===== src/rtl/letc_pkg.sv =====
// Shared SRAM types and constants for the LETC memory arbiter.
// Build option LETC_SRAM_ARB_RR_EN is consumed by letc_sram_arbiter.
package letc_pkg;

   localparam int unsigned LETC_SRAM_DEPTH       = 1024;
   localparam int unsigned LETC_SRAM_DATA_WIDTH  = 32;
   localparam int unsigned LETC_SRAM_ADDR_WIDTH  = $clog2(LETC_SRAM_DEPTH);
   localparam int unsigned LETC_SRAM_ARB_MAX_REQ = 8;

   typedef struct packed {
      logic                              we;
      logic [LETC_SRAM_ADDR_WIDTH-1:0]   addr;
      logic [LETC_SRAM_DATA_WIDTH-1:0]   wdata;
      logic [LETC_SRAM_DATA_WIDTH/8-1:0] wmask;
   } sram_req_t;

   // Index of the set bit in a one-hot vector; 0 when no bit is set.
   function automatic int unsigned letc_onehot_idx(input logic [LETC_SRAM_ARB_MAX_REQ-1:0] oh);
      int unsigned idx;
      idx = 0;
      for (int unsigned k = 0; k < LETC_SRAM_ARB_MAX_REQ; k++) begin
         if (oh[k]) idx = k;
      end
      return idx;
   endfunction

endpackage


===== src/rtl/letc_rr_picker.sv =====
// Combinational rotating-priority picker: first valid requester at or after
// i_ptr (modulo NUM_REQ) wins. Pointer tied to 0 gives fixed priority.
module letc_rr_picker
   import letc_pkg::*;
#(
   parameter int unsigned NUM_REQ = 4,
   parameter int unsigned PW      = $clog2(NUM_REQ)
) (
   input  logic [NUM_REQ-1:0] i_valid,
   input  logic [PW-1:0]      i_ptr,
   output logic [NUM_REQ-1:0] o_grant
);

   always_comb begin
      logic          found;
      logic [PW-1:0] idx;
      found   = 1'b0;
      idx     = '0;
      o_grant = '0;
      for (int unsigned k = 0; k < NUM_REQ; k++) begin
         idx = PW'((32'(i_ptr) + k) % NUM_REQ);
         if (!found && i_valid[idx]) begin
            o_grant[idx] = 1'b1;
            found        = 1'b1;
         end
      end
   end

endmodule


===== src/rtl/letc_sram_arbiter.sv =====
// Single-port SRAM arbiter for NUM_REQ clients with a one-cycle response path.
// Define LETC_SRAM_ARB_RR_EN for round-robin priority; default is fixed priority.
module letc_sram_arbiter
   import letc_pkg::*;
#(
   parameter int unsigned NUM_REQ    = 4,
   parameter int unsigned DEPTH      = LETC_SRAM_DEPTH,
   parameter int unsigned DATA_WIDTH = LETC_SRAM_DATA_WIDTH,
   parameter int unsigned ADDR_WIDTH = $clog2(DEPTH)
) (
   input  logic                                    clk,
   input  logic                                    rst,
   input  logic [NUM_REQ-1:0]                      req_valid,
   output logic [NUM_REQ-1:0]                      req_ready,
   input  logic [NUM_REQ-1:0]                      req_we,
   input  logic [NUM_REQ-1:0][ADDR_WIDTH-1:0]      req_addr,
   input  logic [NUM_REQ-1:0][DATA_WIDTH-1:0]      req_wdata,
   input  logic [NUM_REQ-1:0][DATA_WIDTH/8-1:0]    req_wmask,
   output logic [NUM_REQ-1:0]                      rsp_valid,
   output logic [DATA_WIDTH-1:0]                   rsp_rdata,
   output logic                                    sram_we,
   output logic [ADDR_WIDTH-1:0]                   sram_addr,
   output logic [DATA_WIDTH-1:0]                   sram_wdata,
   output logic [DATA_WIDTH/8-1:0]                 sram_wmask,
   input  logic [DATA_WIDTH-1:0]                   sram_rdata
);

   localparam int unsigned PW = $clog2(NUM_REQ);

   logic [NUM_REQ-1:0] w_pick;
   logic [NUM_REQ-1:0] w_gnt;
   logic [PW-1:0]      w_ptr;
   logic [NUM_REQ-1:0] r_rsp_sel;
   logic               r_rsp_is_rd;

   letc_rr_picker #(
      .NUM_REQ (NUM_REQ),
      .PW      (PW)
   ) u_picker (
      .i_valid (req_valid),
      .i_ptr   (w_ptr),
      .o_grant (w_pick)
   );

   assign w_gnt     = rst ? '0 : w_pick;
   assign req_ready = w_gnt;

`ifdef LETC_SRAM_ARB_RR_EN
   logic [PW-1:0]                    r_rr_ptr;
   logic [LETC_SRAM_ARB_MAX_REQ-1:0] w_gnt_ext;
   int unsigned                      w_gnt_idx;

   always_comb begin
      w_gnt_ext              = '0;
      w_gnt_ext[NUM_REQ-1:0] = w_gnt;
   end

   assign w_gnt_idx = letc_onehot_idx(w_gnt_ext);

   always_ff @(posedge clk) begin
      if (rst) begin
         r_rr_ptr <= '0;
      end else if (|w_gnt) begin
         r_rr_ptr <= PW'((w_gnt_idx + 1) % NUM_REQ);
      end
   end

   assign w_ptr = r_rr_ptr;
`else
   assign w_ptr = '0;
`endif

   always_comb begin
      sram_we    = 1'b0;
      sram_addr  = '0;
      sram_wdata = '0;
      sram_wmask = '0;
      for (int unsigned k = 0; k < NUM_REQ; k++) begin
         if (w_gnt[k]) begin
            sram_we    = req_we[k];
            sram_addr  = req_addr[k];
            sram_wdata = req_wdata[k];
            sram_wmask = req_wmask[k];
         end
      end
   end

   always_ff @(posedge clk) begin
      if (rst) begin
         r_rsp_sel   <= '0;
         r_rsp_is_rd <= 1'b0;
      end else begin
         r_rsp_sel   <= w_gnt;
         r_rsp_is_rd <= |(w_gnt & ~req_we);
      end
   end

   // Gating with rst drops a response whose request was accepted just before reset.
   assign rsp_valid = rst ? '0 : r_rsp_sel;
   assign rsp_rdata = (r_rsp_is_rd && !rst) ? sram_rdata : '0;

endmodule


===== config.mk =====
export PLATFORM = asap7
export DESIGN_NAME = letc_sram_arbiter
export DESIGN_NICKNAME = d
export VERILOG_FILES = /design/src/rtl/letc_pkg.sv /design/src/rtl/letc_rr_picker.sv /design/src/rtl/letc_sram_arbiter.sv
export SDC_FILE = /design/constraint.sdc
export NUM_CORES = 1
export LEC_CHECK = 0
export ABC_AREA = 1
export ABC_CLOCK_PERIOD_IN_PS = 670
export BUFFER_PORTS_ARGS = -buffer_cell BUFx2_ASAP7_75t_R
export CELL_PAD_IN_SITES_DETAIL_PLACEMENT = 1
export CELL_PAD_IN_SITES_GLOBAL_PLACEMENT = 2
export CORE_AREA = 1 1 12 20.3
export CORNER = WC
export CTS_BUF_LIST = BUFx2_ASAP7_75t_R BUFx4_ASAP7_75t_R BUFx8_ASAP7_75t_R
export DETAILED_ROUTE_END_ITERATION = 10
export DIE_AREA = 0 0 13 21.3
export GPL_TIMING_DRIVEN = 0
export HOLD_SLACK_MARGIN = 15.0
export PLACE_DENSITY = 0.94
export RECOVER_POWER = 50
export SYNTH_ARGS = -nofsm -noshare
export SYNTH_HDL_FRONTEND = slang
export SYNTH_SLANG_ARGS = --single-unit

===== constraint.sdc =====
# times in ps, capacitances in fF
create_clock -name clk -period 670 [get_ports clk]
set_input_delay 134 -clock clk [delete_from_list [all_inputs] [get_ports clk]]
set_output_delay 134 -clock clk [all_outputs]
set_load 3 [all_outputs]

# Word level (Yosys, flattened, before mapping)
# Index checks and enable logic that the tools add are counted.
# word_totals
mem_count	0
latchBits	0
ramBits	0
ff_bits	5
rom_bits	0
elab_cells	39
# classes
multipliers	0
n_mux	26
eq_ne	0
magnitude_cmp	0
bitwise_logic	2
n_shift	0
div	0
n_addsub	0
n_reduce_logical	9
# ops
operator	count
32-bit two-way mux	5
10-bit two-way mux	4
4-bit two-way mux	7
1-bit two-way mux	8
4-bit bitwise AND	1
1-bit logical AND	4
1-bit zero test	4
4-bit inverter	1
4-bit OR reduction	1
3-bit two-way mux	1
2-bit two-way mux	1

# Logic depth before layout (Yosys ltp)
# Gate-level depths: netlist (run 1).
# logic_depth
word_depth	15
mapped_depth	8

# Modules after synthesis
# A second synthesis (run 1) with hierarchy kept.
# hier_totals
cells_unflattened	593
area_unflattened_um2	54.631
# by_module_without_submodules
mod	cells_per_inst	area_per_inst_um2	seq_area_each_um2	instances
letc_sram_arbiter	524	46.875	1.458	1
letc_rr_picker	69	7.757	0.000	1

# Worst setup path after synthesis (run 1)
# OpenSTA, ideal clock, no wires.
# synth_timing
path_type	input -> output
start	input req_valid[1]
end	output sram_addr[0]
arrival_ps	368.2
cell_stages	8
n_path_buf	3
setup_slack_ps	167.8
path_cell_list	BUFx3 -> INVx4 -> NAND2x2 -> BUFx6f -> BUFx6f -> NOR3x1 -> NOR2x1 -> NAND2x1
# synth_via
elab_chain_len	10
# synth_lines
element	line	rtl
start, declared	letc_sram_arbiter.sv:13	input logic [NUM_REQ-1:0] req_valid,
1-bit logical AND (*)	letc_rr_picker.sv:22	if (!found && i_valid[idx]) begin
1-bit two-way mux	letc_rr_picker.sv:22	
1-bit zero test	letc_rr_picker.sv:22	
1-bit logical AND	letc_rr_picker.sv:22	
1-bit two-way mux	letc_rr_picker.sv:22	
1-bit zero test	letc_rr_picker.sv:22	
1-bit logical AND	letc_rr_picker.sv:22	
4-bit two-way mux (*)	letc_rr_picker.sv:22	
4-bit two-way mux (*)	letc_sram_arbiter.sv:45	assign w_gnt = rst ? '0 : w_pick;
10-bit two-way mux (*)	letc_sram_arbiter.sv:79	if (w_gnt[k]) begin
end, declared	letc_sram_arbiter.sv:22	output logic [ADDR_WIDTH-1:0] sram_addr,
# Every way passes the cells marked *; elsewhere a longest branch is shown, timed or not.

# Worst setup path in the final report (run 1)
# layout_timing
start	input req_valid[0]
end	output sram_wmask[2]
# layout_via
elab_chain_len	12
# layout_lines
element	line	rtl
1-bit two-way mux	letc_rr_picker.sv:22	
1-bit zero test	letc_rr_picker.sv:22	
1-bit logical AND	letc_rr_picker.sv:22	
1-bit two-way mux	letc_rr_picker.sv:22	
1-bit zero test	letc_rr_picker.sv:22	
1-bit logical AND	letc_rr_picker.sv:22	
1-bit two-way mux	letc_rr_picker.sv:22	
1-bit zero test	letc_rr_picker.sv:22	
1-bit logical AND	letc_rr_picker.sv:22	
4-bit two-way mux (*)	letc_rr_picker.sv:22	
4-bit two-way mux (*)	letc_sram_arbiter.sv:45	
4-bit two-way mux (*)	letc_sram_arbiter.sv:79	
end, declared	letc_sram_arbiter.sv:24	output logic [DATA_WIDTH/8-1:0] sram_wmask,
# Marked as above.

==> results of run 1 <==
cells in the final DEF, fill, tap and decap left out, drive strengths merged:
master / synthesis / final
OAI21: 3 / 3
NAND3: 5 / 5
DFFHQN: 5 / 5
BUF: 42 / 356
NOR3: 51 / 51
NOR2: 60 / 60
NAND2: 55 / 55
INV: 58 / 58
AOI21: 45 / 45
AND3: 119 / 119
routing by layer:
| layer | track usage | vias up | routed length [um] |
|---|---|---|---|
| M7 | 0 | - | 0 |
| M6 | 0 | 0 | 0 |
| M5 | 0.0739 | 6 | 323 |
| M4 | 0.0249 | 236 | 177 |
| M3 | 0.164 | 372 | 886 |
| M2 | 0.142 | 2475 | 579 |
| M1 | - | 2079 | - |
sequential cells by signal (all words and copies together) (netlist names):
name	cells
r_rsp_sel	4
r_rsp_is_rd	1
stage by stage:
| step | hold WS (ps) | cells |
|---|---|---|
| CTS | 119 | 899 |
| global route | 124 | 899 |
| finish | 117 | 899 |
| global placement | 187 | 895 |
| floorplan | 159 | 443 |
| detailed placement | 188 | 895 |
power by group:
group	leakage, nW	internal [mW]	total [mW]	switching [mW]
clock	5.89	0.00736	0.0101	0.00275
combinational	815	0.0313	0.0681	0.0360
sequential	13.6	0.00730	0.00742	0.000105
worst paths after layout:
check                     from                      to  slack, ps
setup / recovery  req_valid[0]           sram_wmask[2]         59
hold / removal       req_we[1]  r_rsp_is_rd$_SDFF_PP0_        117
layout make-up:
cell class,count,share of cell area
multi-input cells,338,0.501
repair buffers,310,0.322
well taps,142,0.0590
plain buffers,42,0.0538
inverters,58,0.0372
flip-flops and latches,5,0.0208
clock buffers,4,0.00541
kinds of logic after synthesis:
logic type / Yosys count
DFF: 5
and+or+nand+nor: 290
AOI/OAI and AO/OA: 48
buffers and inverters: 100
critical path: cells and delay by family:
kind,cells,cell delay (ps)
AO/OA/AOI/OAI,1,28
buffers and inverters,3,142
AND/OR/NAND/NOR,4,167
==> impl_results.md, run 1 <==
* Biggest area consumer among synthesized cells: AND3x1
* GRT Overall Usage at 0.0824
* Clock Tree Root: BUFx4
* Post-synth top area share at 0.241
* Core box area at about 210 um2
* CTS tree: built
* Die height at ~21 um
* DP Wirelength at approximately 1700 um
* Placer congestion estimate at between 0.5 and 0.6
* Post-Syn Area at 43.2 um2
* Slew HR at 0.551
* Antenna diode count at 0
* RSZ-0062 raised after global routing: false
* TritonCTS buffer count at 3
* Setup TNS at 0 ps
* Share of layout cells above drive strength 1 at 0.477
* FILL cells at between 1000 and 1500
* Final std cell area, no fill at ~70 um2
* Fin crit share at 0.911
* Final Setup Violations at 0
* Count leader, synth: AND3x1
* Leak at between 800 and 900 nW
* Final Slew Violations at 0
* Crit path time final at 611 ps
* Largest family of logic cells by synthesized area: simple AND/OR/NAND/NOR gates
* Antenna viol nets, final at 0
* CP max FO at 10
* DP Area at between 60 and 70 um2
* # port buffers at 310
* Adder-cell area share of the yosys netlist at 0
* Mean Syn Cell Area at about 0.1 um2
* Arr. time, crit path at about 480 ps
* Post-CTS resize count at 0
* Final Power at 0.0857 mW
* Hold buffer count at cts at 0
* Final Hold Fails at 0
* Maxcap violations at 0
* Post-synth top cells: 119 x AND3x1, 57 x NOR2x1, 55 x INVx1, 53 x NAND2x1, 51 x NOR3x1
* Row cnt at 71
* Grt ovf at 0
* Routed via count at 5168
* Synth unique cells at 18
* WL final at 1970 um
* Dpl ws at between 60 and 70 ps
* Seq/Total Area, Yosys at 0.0338
* Register bit total from synthesis at 5
* Simple-Gate Fraction of Synth Area at 0.689
* Largest net degree at the start of global routing at 11
* Routed wire length per instance at 2.19 um
* Max Buffers Root-to-Sink at 2
* Delay of the slowest cell on the worst path at approximately 75 ps
* Post-Syn Nets at 669
* Htree depth at 1
* Multi-input logic area at roughly 35 um2
* Status: completed
* Die Span X at about 13 um
* Crit path launch type: input pin
* CP Data Required Time at around 540 ps
* CP cell instances: BUFx4f -> NOR2x1 -> NAND2x2 -> NOR2x1 -> BUFx2 -> AOI21x1 -> NAND2x1 -> BUFx2
* Vias in the first global route at 5544
* Post-synthesis xor/xnor area fraction at 0
* Post-synthesis compound-gate area fraction at 0.130
* DRC at 0
* Post-CTS Setup Bufs at 0
* Vias/cell at about 5.7
* Worst hold path depth at 4
* Slew @ Worst Pin at ~140 ps
* Final core occ at 0.334
* Top Ports at around 310
* Asr flop ratio synth at 0
* 1st-iter DRT viols at 37
* Clk slew on worst S/H paths at roughly 17 ps
* 1st-pass router iterations at 3
* Post-Synthesis Cells at about 440
* Nets at between 900 and 1000
* Peak VDD IR at 636 uV
* Initial core utilization at 0.206
* Crit. End Element: primary output
* Slowest cell on the critical path: NOR2x1
* Hold Crit Class: input pin to register
* Top post-synthesis cells by area: AND3x1 24%, NOR3x1 19%, AOI21x1 12%
* F_max at about 1600 MHz
* Worst setup margin at just under 60 ps
* Reg area at 1.46 um2
* Yosys warning count at 1
* TritonCTS Sinks at 5
* Crit path kind: input pin to primary output
* Die footprint at roughly 280 um2
* Area growth, synth to finish at 62.4%
* Most frequently used flop master after synthesis: DFFHQNx1
* Global-route wire length before repair at around 2900 um
* PwrDens at ~1200 mW/mm2
(Power assumes the default switching activity.)
==> run 2, diff against run 1 <==
Settings changed: CORE_AREA 1 1 12 20.3 to 1 1 21.4 11.5, DIE_AREA 0 0 13 21.3 to 0 0 22.4 12.5, PLACE_DENSITY 0.94 to 0.95, REMOVE_ABC_BUFFERS set to 1.
==> run 2 against run 1 <==
Against the previous run: cell count decreased by 7.8%; critical path type unchanged; critical endpoint is now sram_wmask[3]; first-iteration DRC count increased by 35%; global-route usage about the same; critical path depth increased by 1; die area increased by 1.1%; combinational power increased by 6.9%; clock power about the same; final area increased by 0.98%; via count increased by 2.2%; wire length increased by 0.46%; worst hold slack got worse by 11 ps.
==> impl_results.md, run 2 (same netlist as run 1, synthesis figures left out) <==
* Hold Crit Class: input pin to register
* Reg with most FFs: r_rsp_sel
* Routed wire length per instance at 2.38 um (+8.9%)
* CP Data Required Time at 536 ps (about the same)
* Final Power at 0.0904 mW (+5.6%)
* Biggest regs: r_rsp_sel x4, r_rsp_is_rd x1
* F_max at 1570 MHz (-4.1%)
* Slew HR at 0.444 (-0.108)
* Routed via count at 5284 (+2.2%)
* TritonCTS buffer count at 3 (unchanged)
* Leak at 913 nW (+9.5%)
* GRT Overall Usage at 0.0829 (+0.000448)
* Core box area at 209 um2 (-0.60%)
* Grt ovf at 0 (unchanged)
* Final Hold Fails at 0 (unchanged)
* TritonCTS Sinks at 5 (unchanged)
* Die Span X at 22.4 um (+72%)
* Hold EP: r_rsp_sel[0]$_SDFF_PP0_
* Clock power frac at 0.113 (-0.005)
* Placer congestion estimate at 0.548 (+2.6%)
* Peak VDD IR at 688 uV (+8.3%)
* Clk slew on worst S/H paths at 17 ps (about the same)
* CP cell instances: BUFx4f -> INVx4 -> NAND2x2 -> BUFx12f -> BUFx12f -> NOR3x1 -> NOR2x1 -> NAND2x1 -> BUFx2
* WP buf/inv at 5 (+2)
* DRC at 0 (unchanged)
* Worst setup margin at 33.5 ps (-26.0 ps)
* Dpl ws at -97.6 ps (-164 ps)
* Commonest non-fill, non-tap cell in the layout: BUFx2
* Clock Tree Root: BUFx4
* Top Ports at 313 (unchanged)
* Slew @ Worst Pin at 178 ps (+34.5 ps)
* 1st-iter DRT viols at 50 (+35%)
* Antenna viol nets, final at 0 (unchanged)
* Status: completed
* # port buffers at 312 (+0.65%)
* CTS tree: built
* Area growth, synth to finish at 64.0%
* Cell family with most CP delay: buffers and inverters
* Arr. time, crit path at 502 ps (+26 ps)
* Final std cell area, no fill at 70.8 um2 (+0.98%)
* Final Slew Violations at 0 (unchanged)
* Antenna diode count at 0 (unchanged)
* Global-route wire length before repair at 2920 um (+2.0%)
* Placed Cells at 812 (-9.3%)
* Row cnt at 38 (-46%)
* Initial core utilization at 0.207 (+0.00125)
* Worst hold path depth at 2 (-2)
* Nets at 980 (-0.41%)
* Crit path time final at 637 ps (+26.0 ps)
* Largest net degree at the start of global routing at 47 (+36)
* Crit path kind: input pin to primary output
* Maxcap violations at 0 (unchanged)
* 1st-pass router iterations at 3 (unchanged)
* DP Wirelength at 1660 um (-4.6%)
* CP max FO at 46 (+36)
* Non-filler cells in the finished layout at 829 (-7.8%)
* Setup TNS at 0 ps (unchanged)
* Final Setup Violations at 0 (unchanged)
* Fin crit share at 0.950 (+0.0388)
* Sequential power share at 0.082 (-0.005)
* RSZ-0062 raised after global routing: false
* Switching share of power at 0.445 (-0.00927)
* PwrDens at 1280 mW/mm2 (+4.5%)
* Die footprint at 280 um2 (+1.1%)
* DP Area at 69.3 um2 (-0.92%)
* Max Buffers Root-to-Sink at 2 (unchanged)
* Die height at 12.5 um (-41%)
* Slowest cell on the critical path: BUFx4f
* Crit. End Element: primary output
* Switching Power at 0.0402 mW (+3.4%)
* WL final at 1980 um (+0.46%)
* Final core occ at 0.339 (+0.00531)
* Vias/cell at 6.37 (+11%)
* Cell Int Power at 0.0493 mW (+7.3%)
* Share of layout cells above drive strength 1 at 0.478 (+0.00121)
* Most used cell, CP: BUFx12f
* Crit path launch type: input pin
* Combinational share of power at 0.805 (+0.010)
* Flip-flop count of the largest register after layout at 4 (unchanged)
* FILL cells at 1408 (-5.2%)
* Worst hold path startpoint: rst
* Htree depth at 1 (unchanged)
* Vias in the first global route at 5205 (-6.1%)
* Delay of the slowest cell on the worst path at 66 ps (-9 ps)
* Hold WS at 107 ps (-10.6 ps)
* Most frequent cells in the layout: 320 x BUFx2, 119 x AND3x1, 57 x NOR2x1, 56 x INVx1, 52 x NAND2x1
==> run 2: cell types whose count changed in the layout (fill, tap and decap cells not counted), sizes merged <==
cell / before / now
BUF: 356 / 351
INV: 58 / 59
==> run 2: what timing repair did <==
action / 4_1_cts / 5_1_grt
pin swaps: 1 / 1
gates resized for setup: 12 / 3
endpoints found under the hold margin: 0 / 0
hold buffers: 0 / 0
endpoints found under the setup margin: 48 / 26
setup buffers: 6 / 5
cloned: 1 / 1
==> run 2: cell type report <==
| type | count | area, um2 | share of cell area |
|---|---|---|---|
| clock buffer | 4 | 0.379 | 0.00535 |
| inverter | 58 | 2.70 | 0.0381 |
| multi-input combinational | 338 | 35.4 | 0.500 |
| sequential | 5 | 1.46 | 0.0206 |
| tap | 76 | 2.22 | 0.0313 |
| timing repair buffer | 347 | 28.6 | 0.404 |
| timing repair inverter | 1 | 0.0437 | 0.000618 |
==> run 2: worst max path at each step <==
stage          slack (ps)    startpoint        endpoint  depth (start not counted)
6_report               33  req_valid[1]   sram_wmask[3]                          9
5_1_grt                12  req_valid[1]  sram_wdata[26]                          9
4_1_cts                 9  req_valid[0]  sram_wdata[26]                         10
3_5_place_dp          -98           rst  sram_wdata[24]                         12
3_3_place_gp         -736           rst  sram_wdata[31]                          7
2_1_floorplan        -377           rst    sram_addr[0]                          5
==> run 2: routing by layer <==
metal | wire length (um) | vias to the layer above | global-route usage
M1 | - | 2071 | -
M2 | 728 | 2622 | 0.180
M3 | 733 | 450 | 0.138
M4 | 400 | 139 | 0.0672
M5 | 109 | 2 | 0.0225
M6 | 3 | 0 | 0.00153
M7 | 0 | - | 0
==> run 2: power groups by stage <==
stage               Combinational [mW]  Clock (mW)  Sequential, mW
global route                    0.0766      0.0109         0.00745
global placement                0.0664           0         0.00760
CTS                             0.0731      0.0103         0.00744
floorplan                       0.0333           0         0.00760
detailed placement              0.0719           0         0.00763
finish                          0.0728      0.0102         0.00744
